**config.mk**
```make
export PLATFORM = ihp-sg13g2
export DESIGN_NAME = tpfu_core
export DESIGN_NICKNAME = d
export VERILOG_FILES = /design/src/rtl/tpfu_pkg.sv /design/src/rtl/tpfu_alu.sv /design/src/rtl/tpfu_core.sv
export SDC_FILE = /design/constraint.sdc
export NUM_CORES = 2
export LEC_CHECK = 0
export BUFFER_PORTS_ARGS = -buffer_cell sg13g2_buf_1
export CORE_MARGIN = 22
export CORE_UTILIZATION = 60
export CTS_BUF_LIST = sg13g2_buf_4
export DETAILED_ROUTE_END_ITERATION = 8
export PLACE_DENSITY = 0.83
export SLEW_MARGIN = 20
export SYNTH_ARGS = -nofsm -noshare
export SYNTH_HDL_FRONTEND = slang
export SYNTH_HIERARCHICAL = 1
export SYNTH_SLANG_ARGS = --single-unit
```
**constraint.sdc**
```tcl
create_clock -name clk -period 3.87 [get_ports clk]
set_clock_uncertainty 0.05 [all_clocks]
set_input_delay 0 -clock clk [delete_from_list [all_inputs] [get_ports clk]]
set_output_delay 0 -clock clk [all_outputs]
set_load 0.005 [all_outputs]
```
**src/rtl/tpfu_pkg.sv**
```systemverilog
// Shared opcodes, FSM states and instruction-field helpers for the TP-FU core.
package tpfu_pkg;

    localparam logic [2:0] OP_NOP  = 3'b000;
    localparam logic [2:0] OP_ADD  = 3'b001;
    localparam logic [2:0] OP_SUB  = 3'b010;
    localparam logic [2:0] OP_MUL  = 3'b011;
    localparam logic [2:0] OP_NOP2 = 3'b100;
    localparam logic [2:0] OP_ADDI = 3'b101;
    localparam logic [2:0] OP_SUBI = 3'b110;
    localparam logic [2:0] OP_MULI = 3'b111;

    localparam int ALU_LAT = 3;

    typedef enum logic [1:0] {ST_IDLE, ST_LOAD, ST_EXEC, ST_DRAIN} state_t;
    typedef enum logic [1:0] {FN_ADD, FN_SUB, FN_MUL} alu_fn_t;

    typedef struct packed {
        logic    valid;
        logic    use_imm;
        alu_fn_t fn;
    } decode_t;

    // Instruction layout is {opcode[5:0], dst, src1, src2/imm}, each field RA_W wide.
    function automatic int f_inst_w(input int ra_w);
        return 6 + 3 * ra_w;
    endfunction

    function automatic int f_op_lsb(input int ra_w);
        return 3 * ra_w;
    endfunction

    function automatic int f_dst_lsb(input int ra_w);
        return 2 * ra_w;
    endfunction

    function automatic int f_src1_lsb(input int ra_w);
        return ra_w;
    endfunction

    function automatic int f_src2_lsb(input int ra_w);
        return 0 * ra_w;
    endfunction

    // Only the low three opcode bits select the operation.
    function automatic decode_t f_decode(input logic [5:0] op);
        decode_t d;
        d = '{valid: 1'b0, use_imm: 1'b0, fn: FN_ADD};
        casez (op)
            {3'b???, OP_ADD}:  d = '{valid: 1'b1, use_imm: 1'b0, fn: FN_ADD};
            {3'b???, OP_SUB}:  d = '{valid: 1'b1, use_imm: 1'b0, fn: FN_SUB};
            {3'b???, OP_MUL}:  d = '{valid: 1'b1, use_imm: 1'b0, fn: FN_MUL};
            {3'b???, OP_ADDI}: d = '{valid: 1'b1, use_imm: 1'b1, fn: FN_ADD};
            {3'b???, OP_SUBI}: d = '{valid: 1'b1, use_imm: 1'b1, fn: FN_SUB};
            {3'b???, OP_MULI}: d = '{valid: 1'b1, use_imm: 1'b1, fn: FN_MUL};
            default:           d = '{valid: 1'b0, use_imm: 1'b0, fn: FN_ADD};
        endcase
        return d;
    endfunction

endpackage

```
**src/rtl/tpfu_alu.sv**
```systemverilog
// Three-stage add/sub/mul pipeline (input regs, operate, output reg) with valid and
// destination tags travelling alongside the data; the shape matches a DSP48 A/M/P chain.
module tpfu_alu
    import tpfu_pkg::*;
#(
    parameter int DATA_W = 16,
    parameter int RA_W   = 6
)
(
    input  logic              clk,
    input  logic              rst,
    input  logic              in_v,
    input  logic [1:0]        fn,
    input  logic [DATA_W-1:0] a,
    input  logic [DATA_W-1:0] b,
    input  logic [RA_W-1:0]   dst,
    output logic              out_v,
    output logic [DATA_W-1:0] out_data,
    output logic [RA_W-1:0]   out_dst
);

    logic              v1, v2, v3;
    logic [1:0]        fn1;
    logic [DATA_W-1:0] a1, b1, r2, r3, res;
    logic [RA_W-1:0]   d1, d2, d3;

    always_ff @(posedge clk or negedge rst) begin
        if (!rst) begin
            v1 <= 1'b0;
            v2 <= 1'b0;
            v3 <= 1'b0;
            r3 <= '0;
        end else begin
            v1 <= in_v;
            v2 <= v1;
            v3 <= v2;
            r3 <= r2;
        end
    end

    // Data path registers carry no reset so they pack into the DSP pipeline registers.
    always_ff @(posedge clk) begin
        fn1 <= fn;
        a1  <= a;
        b1  <= b;
        d1  <= dst;
        r2  <= res;
        d2  <= d1;
        d3  <= d2;
    end

    always_comb begin
        res = '0;
        case (fn1)
            FN_ADD:  res = a1 + b1;
            FN_SUB:  res = a1 - b1;
            FN_MUL:  res = a1 * b1;
            default: res = '0;
        endcase
    end

    assign out_v    = v3;
    assign out_data = r3;
    assign out_dst  = d3;

endmodule

```
**src/rtl/tpfu_core.sv**
```systemverilog
// Temporally programmed FU: loads a sample burst into the register file, then runs
// the stored instruction sequence through the ALU pipeline with result writeback.
module tpfu_core
    import tpfu_pkg::*;
#(
    parameter int DATA_W     = 16,
    parameter int RA_W       = 6,
    parameter int PROG_DEPTH = 16,
    parameter int PA_W       = $clog2(PROG_DEPTH),
    localparam int INST_W    = f_inst_w(RA_W)
)
(
    input  logic              clk,
    input  logic              rst,
    input  logic              prog_we,
    input  logic [PA_W-1:0]   prog_addr,
    input  logic [INST_W-1:0] prog_data,
    input  logic [PA_W:0]     prog_len,
    input  logic [DATA_W-1:0] din,
    input  logic              in_valid,
    input  logic              in_last,
    output logic              in_ready,
    output logic [DATA_W-1:0] dout,
    output logic              dout_v,
    output logic              busy,
    output logic              done
);

    localparam int NREG = 2 ** RA_W;

    logic [DATA_W-1:0] rf   [NREG];
    logic [INST_W-1:0] imem [PROG_DEPTH];

    state_t            state, state_nx;
    logic [PA_W:0]     pc, pc_nx, len_q, len_nx;
    logic [RA_W-1:0]   wcnt, wcnt_nx;
    logic [1:0]        drain_cnt, drain_nx;

    logic              accept;
    logic [INST_W-1:0] cur_inst;
    logic [5:0]        cur_op;
    logic [RA_W-1:0]   cur_dst, cur_src1, cur_src2;
    decode_t           dec;
    logic              issue_v;
    logic [DATA_W-1:0] opa, opb;
    logic              wb_v;
    logic [DATA_W-1:0] wb_data;
    logic [RA_W-1:0]   wb_dst;

    assign in_ready = (state == ST_IDLE) || (state == ST_LOAD);
    assign busy     = (state != ST_IDLE);
    assign done     = (state == ST_DRAIN) && (drain_cnt == 2'(ALU_LAT));
    assign accept   = in_valid && in_ready;

    always_ff @(posedge clk or negedge rst) begin
        if (!rst) begin
            state     <= ST_IDLE;
            pc        <= '0;
            len_q     <= '0;
            wcnt      <= '0;
            drain_cnt <= '0;
        end else begin
            state     <= state_nx;
            pc        <= pc_nx;
            len_q     <= len_nx;
            wcnt      <= wcnt_nx;
            drain_cnt <= drain_nx;
        end
    end

    // wcnt is the next register to fill; it is zero in IDLE so the first sample lands in R0.
    always_comb begin
        state_nx = state;
        pc_nx    = pc;
        len_nx   = len_q;
        wcnt_nx  = wcnt;
        drain_nx = drain_cnt;
        case (state)
            ST_IDLE, ST_LOAD: begin
                if (accept) begin
                    wcnt_nx  = wcnt + 1'b1;
                    state_nx = ST_LOAD;
                    if (in_last || (wcnt == '1)) begin
                        wcnt_nx  = '0;
                        pc_nx    = '0;
                        len_nx   = prog_len;
                        state_nx = ST_EXEC;
                    end
                end
            end
            ST_EXEC: begin
                pc_nx = pc + 1'b1;
                if ((len_q == '0) || (pc_nx == len_q)) begin
                    state_nx = ST_DRAIN;
                    drain_nx = '0;
                end
            end
            ST_DRAIN: begin
                drain_nx = drain_cnt + 1'b1;
                if (drain_cnt == 2'(ALU_LAT)) begin
                    state_nx = ST_IDLE;
                end
            end
            default: state_nx = ST_IDLE;
        endcase
    end

    always_ff @(posedge clk) begin
        if (prog_we && (state == ST_IDLE)) begin
            imem[prog_addr] <= prog_data;
        end
    end

    assign cur_inst = imem[pc[PA_W-1:0]];
    assign cur_op   = cur_inst[f_op_lsb(RA_W) +: 6];
    assign cur_dst  = cur_inst[f_dst_lsb(RA_W) +: RA_W];
    assign cur_src1 = cur_inst[f_src1_lsb(RA_W) +: RA_W];
    assign cur_src2 = cur_inst[f_src2_lsb(RA_W) +: RA_W];
    assign dec      = f_decode(cur_op);

    // Operands are read in the issue cycle with no forwarding from the pipeline.
    assign issue_v = (state == ST_EXEC) && (len_q != '0) && dec.valid;
    assign opa     = rf[cur_src1];
    assign opb     = dec.use_imm ? DATA_W'(cur_src2) : rf[cur_src2];

    tpfu_alu #(
        .DATA_W (DATA_W),
        .RA_W   (RA_W)
    ) u_alu (
        .clk      (clk),
        .rst      (rst),
        .in_v     (issue_v),
        .fn       (dec.fn),
        .a        (opa),
        .b        (opb),
        .dst      (cur_dst),
        .out_v    (wb_v),
        .out_data (wb_data),
        .out_dst  (wb_dst)
    );

    // Sample loads and writebacks never overlap: the pipeline is empty outside EXEC/DRAIN.
    always_ff @(posedge clk) begin
        if (wb_v) begin
            rf[wb_dst] <= wb_data;
        end else if (accept) begin
            rf[wcnt] <= din;
        end
    end

    assign dout   = wb_data;
    assign dout_v = wb_v;

endmodule

```
==> Implementation_results.wiki <==
{| class="wikitable"
! Metric !! Value
|-
| Run status || finished, violations left
|-
| Failing checks || max-fanout violations
|-
| Required arrival time at the worst endpoint || 4.40 ns
|-
| Metal3 routed wirelength || 152300 um
|-
| Total routed wire length on the Metal2 layer || 169000 um
|-
| Number of buffers between clock root and the deepest sink || 4
|-
| Biggest fanout along the worst timing path || 8
|-
| Iteration-0 DRC Markers || 6226
|-
| R2R Path Start || pc[0]$_DFFE_PN0P_
|-
| Layout Area Growth over Synthesis || 10.33%
|-
| Critical path's slowest cell || sg13g2_mux4_1
|-
| Number of global-route vias before repair || 65.40k
|-
| Die Y || 546.2 um
|-
| Number of clock sinks seen by CTS || 1467
|-
| Most common cell after layout, fill and taps aside || sg13g2_dfrbpq_1
|-
| First drt pass iteration count || 5
|-
| Worst R2R End || u_alu/a1[2]$_DFF_P_
|-
| CTS tree || done
|-
| Routed via count divided by cell count || 6.789
|-
| Final weighted congestion of routability-driven global placement || 0.5475
|-
| Fraction of the yosys area taken by sequential cells || 0.4749
|-
| Number of cell instances on the worst register-to-register path || 14
|-
| Maximum vdd ir drop || 0.02494 V
|-
| Clock insertion delay at the later pin of the skew report || 0.71 ns
|-
| Vias post-DR || 68.56k
|-
| Cell chosen for the clock root || sg13g2_buf_4
|-
| Total half-perimeter wirelength after legalization and detailed placement || 276000 um
|-
| Post-CTS setup buffers || 0
|-
| First-pass GRT wire length || 522800 um
|-
| Transition time at the pin with the least slew margin || 1.223 ns
|-
| Routed wire per std cell || 35.81 um
|-
| Yosys warns || 4
|-
| Number of synthesized register bits || 1467
|-
| Initial Util || 0.6041
|-
| Headroom to the max-slew limit || 0.5122
|-
| Antenna violations before repair || 5
|-
| Cell leakage power || 6209 nW
|-
| GRT Resource Usage Total || 0.1517
|-
| Clock Pin Slew Worst Setup and Hold Paths || 0.04 ns
|-
| Power density over the cells || 327.2 nW/um^2
|-
| Delay contributed by the slowest stage of the critical path || 0.62 ns
|-
| Launch point of the critical path || pc[0]$_DFFE_PN0P_
|-
| Path class of the lowest-slack min-delay path || in2reg
|-
| Syn Area/Cell || 19.34 sq um
|-
| Number of max-cap violations || 0
|-
| Area of the die || 298400 sq um
|-
| Final-stage net count || 10.03k
|-
| Leftover overflow at the end of global routing || 0
|-
| Final count of pins violating max slew || 0
|-
| Ordered cell list for the critical path || buf_2 > buf_1 > mux4_1 > mux4_1 > buf_8 > buf_8 > buf_1 > mux2_1 > nor2_1 > nor3_1 > nand4_1 > buf_1 > o21ai_1 > buf_1
|-
| Most Frequent Cell on Critical Path || sg13g2_buf_1
|-
| H-tree depth reported by CTS || 6
|-
| Setup repair after global routing missed its margin || no
|-
| Gate count of the mapped netlist || 7825
|-
| R2r setup slk || 0.17 ns
|-
| Tap cells || 0
|-
| Total negative slack || 0 ns
|-
| Fin crit period || 3.705 ns
|-
| CORE AREA || 250500 sq um
|-
| Fill cell total of the finished layout || 11.22k
|-
| Fraction of final layout cells with drive strength greater than 1 || 0.05834
|-
| Worst slack, placed || 0.2794 ns
|-
| DIE WIDTH || 546.2 um
|-
| Peak clock frequency supported by timing || 0.2699 GHz
|-
| Worst setup path class || reg2reg
|-
| Startpoint kind of the worst setup timing path || register
|-
| Final number of hold-violating endpoints || 0
|-
| Final critical-path setup slack || 0.1655 ns
|-
| Count of different cell masters after synthesis || 38
|-
| Highest routing layer actually used || Metal5
|-
| Number of top-level design ports || 74
|-
| Wirelength, routed || 361700 um
|-
| Number of buffers created by CTS || 335
|-
| Arrival time at the worst endpoint || 4.23 ns
|-
| Highest-count cells in the layout ignoring fill and taps || sg13g2_dfrbpq_1, sg13g2_tiehi, sg13g2_nand2_1
|-
| Synth Cell Area || 151300 sq um
|-
| Maximum number of pins on one net before global-route repair || 17
|-
| Antenna violation net count after detailed routing || 0
|-
| Metal4 wirelength from detailed routing || 39020 um
|-
| # port buffers || 70
|-
| Final period utilization || 0.9572
|-
| Crit path to || u_alu/a1[2]$_DFF_P_
|-
| Final Setup Violations || 0
|-
| Pins over their fanout limit || 1
|-
| Kind of end point of the critical path || register
|-
| Total number of placement rows || 132
|-
| DRC violation count after routing || 0
|}
## Yosys cell counts
cell | number | area (sq um)
sg13g2_nand2b_1 | 182 | 1651
sg13g2_inv_4 | 2 | 21.77
sg13g2_a22oi_1 | 47 | 509.9
sg13g2_mux4_1 | 430 | 16380
sg13g2_o21ai_1 | 1355 | 12290
sg13g2_inv_1 | 55 | 299.4
sg13g2_a221oi_1 | 35 | 508.0
sg13g2_dfrbpq_1 | 1467 | 71870
sg13g2_xor2_1 | 70 | 1016
sg13g2_nor2_2 | 6 | 65.32
sg13g2_inv_2 | 5 | 36.29
sg13g2_nor4_1 | 35 | 381.0
sg13g2_nor4_2 | 6 | 130.6
sg13g2_nor3_1 | 97 | 880.0
sg13g2_and4_1 | 3 | 43.55
sg13g2_tiehi | 2 | 14.52
sg13g2_xnor2_1 | 195 | 2830
sg13g2_nand2_1 | 1377 | 9994
sg13g2_nand3b_1 | 17 | 215.9
sg13g2_or2_1 | 152 | 1379
sg13g2_and3_1 | 9 | 114.3
sg13g2_mux2_1 | 738 | 13390
sg13g2_buf_4 | 303 | 4398
sg13g2_nand3_1 | 114 | 1034
sg13g2_a21o_1 | 35 | 444.5
sg13g2_a21oi_1 | 104 | 943.5
sg13g2_nor2_1 | 261 | 1894
sg13g2_and2_1 | 51 | 462.7
sg13g2_buf_16 | 15 | 680.4
sg13g2_buf_1 | 232 | 1684
sg13g2_or4_1 | 15 | 217.7
sg13g2_nor2b_2 | 1 | 12.70
sg13g2_nand4_1 | 40 | 435.5
sg13g2_or3_1 | 7 | 88.91
sg13g2_nand2_2 | 9 | 97.98
sg13g2_buf_2 | 177 | 1606
sg13g2_nor2b_1 | 58 | 526.2
sg13g2_buf_8 | 118 | 2783
## worst max-delay path, delay by kind of cell (launching register included)
family,cells,cell delay [ns]
mux,3,0.94
simple gates,3,0.88
compound gates,1,0.10
buf+inv,7,1.27
flops,1,0.29
## power breakdown
group / internal, mW / switching (mW) / total, mW
clock network: 3.33 / 3.98 / 7.31
registers: 23.8 / 1.23 / 25.1
logic: 10.1 / 12.1 / 22.2
total: 37.3 / 17.4 / 54.6
## cell families after synthesis
group,Yosys count,share of synthesized area
AO/OA/AOI/OAI,1576,0.09713
XOR/XNOR,265,0.02542
buffers and inverters,907,0.07605
flip-flops,1467,0.4749
multiplexers,1168,0.1967
other,2,0.00009592
AND/OR/NAND/NOR,2440,0.1297
## through the flow
stage               std cells  hold slack [ns]  cell area (sq um)    util  power (mW)
floorplan                9251          0.04557             161700       -       40.92
global placement         9541           0.1159             159700  0.6374       46.27
detailed placement       9541           0.1231             159700  0.6374       46.86
CTS                     10093        0.0003124             166900  0.6662       53.89
global route            10098         0.008487             167000  0.6665       56.51
finish                  10099           0.1089             167000  0.6665       54.64
## flip-flops by register name (all words and copies together), names as in the netlist
register,count
state,2
u_alu/d1,6
u_alu/v2,1
wcnt,6
rf,1024
u_alu/d2,6
len_q,5
u_alu/out_v,1
u_alu/v1,1
u_alu/out_dst,6
u_alu/r2,16
u_alu/out_data,16
u_alu/b1,16
u_alu/a1,16
u_alu/fn1,2
pc,5
imem,336
drain_cnt,2
## worst min path at each step
stage	from	end	slack, ns	cells after the start
6_report	din[11]	rf[23][11]$_DFFE_PP_	0.11	4
5_1_grt	prog_we	imem[5][0]$_DFFE_PP_	0.008	5
4_1_cts	prog_addr[0]	imem[13][2]$_DFFE_PP_	0.0003	5
3_5_place_dp	prog_len[2]	len_q[2]$_DFFE_PN0P_	0.12	3
3_3_place_gp	prog_len[2]	len_q[2]$_DFFE_PN0P_	0.12	3
2_1_floorplan	rst	drain_cnt[0]$_DFFE_PN0P_	0.05	0
## metal layers
metal | GRT usage | vias to the layer above
Metal2 | 0.3647 | 32454
Metal3 | 0.2303 | 4053
Metal4 | 0.02602 | 135
Metal5 | 0.0009726 | -
Metal1 | - | 31921
## repair_timing
action | 4_1_cts | 5_1_grt
endpoints found under the hold margin | 536 | 41
setup endpoints to repair | 0 | 3
gates resized for setup | 0 | 1
hold buffers | 97 | 3
## area by class of cell
type	count	area [sq um]	share of cell area
Clock inverter	118	738.5	0.004423
Antenna cell	3	16.33	0.00009780
Tie cell	1428	10360	0.06207
Inverter	62	357.4	0.002141
Multi-Input combinational cell	5449	67950	0.4070
Clock buffer	337	4892	0.02930
Timing Repair Buffer	1235	10790	0.06460
Sequential cell	1467	71870	0.4304
No activity file was read; power rests on OpenSTA's default activity.
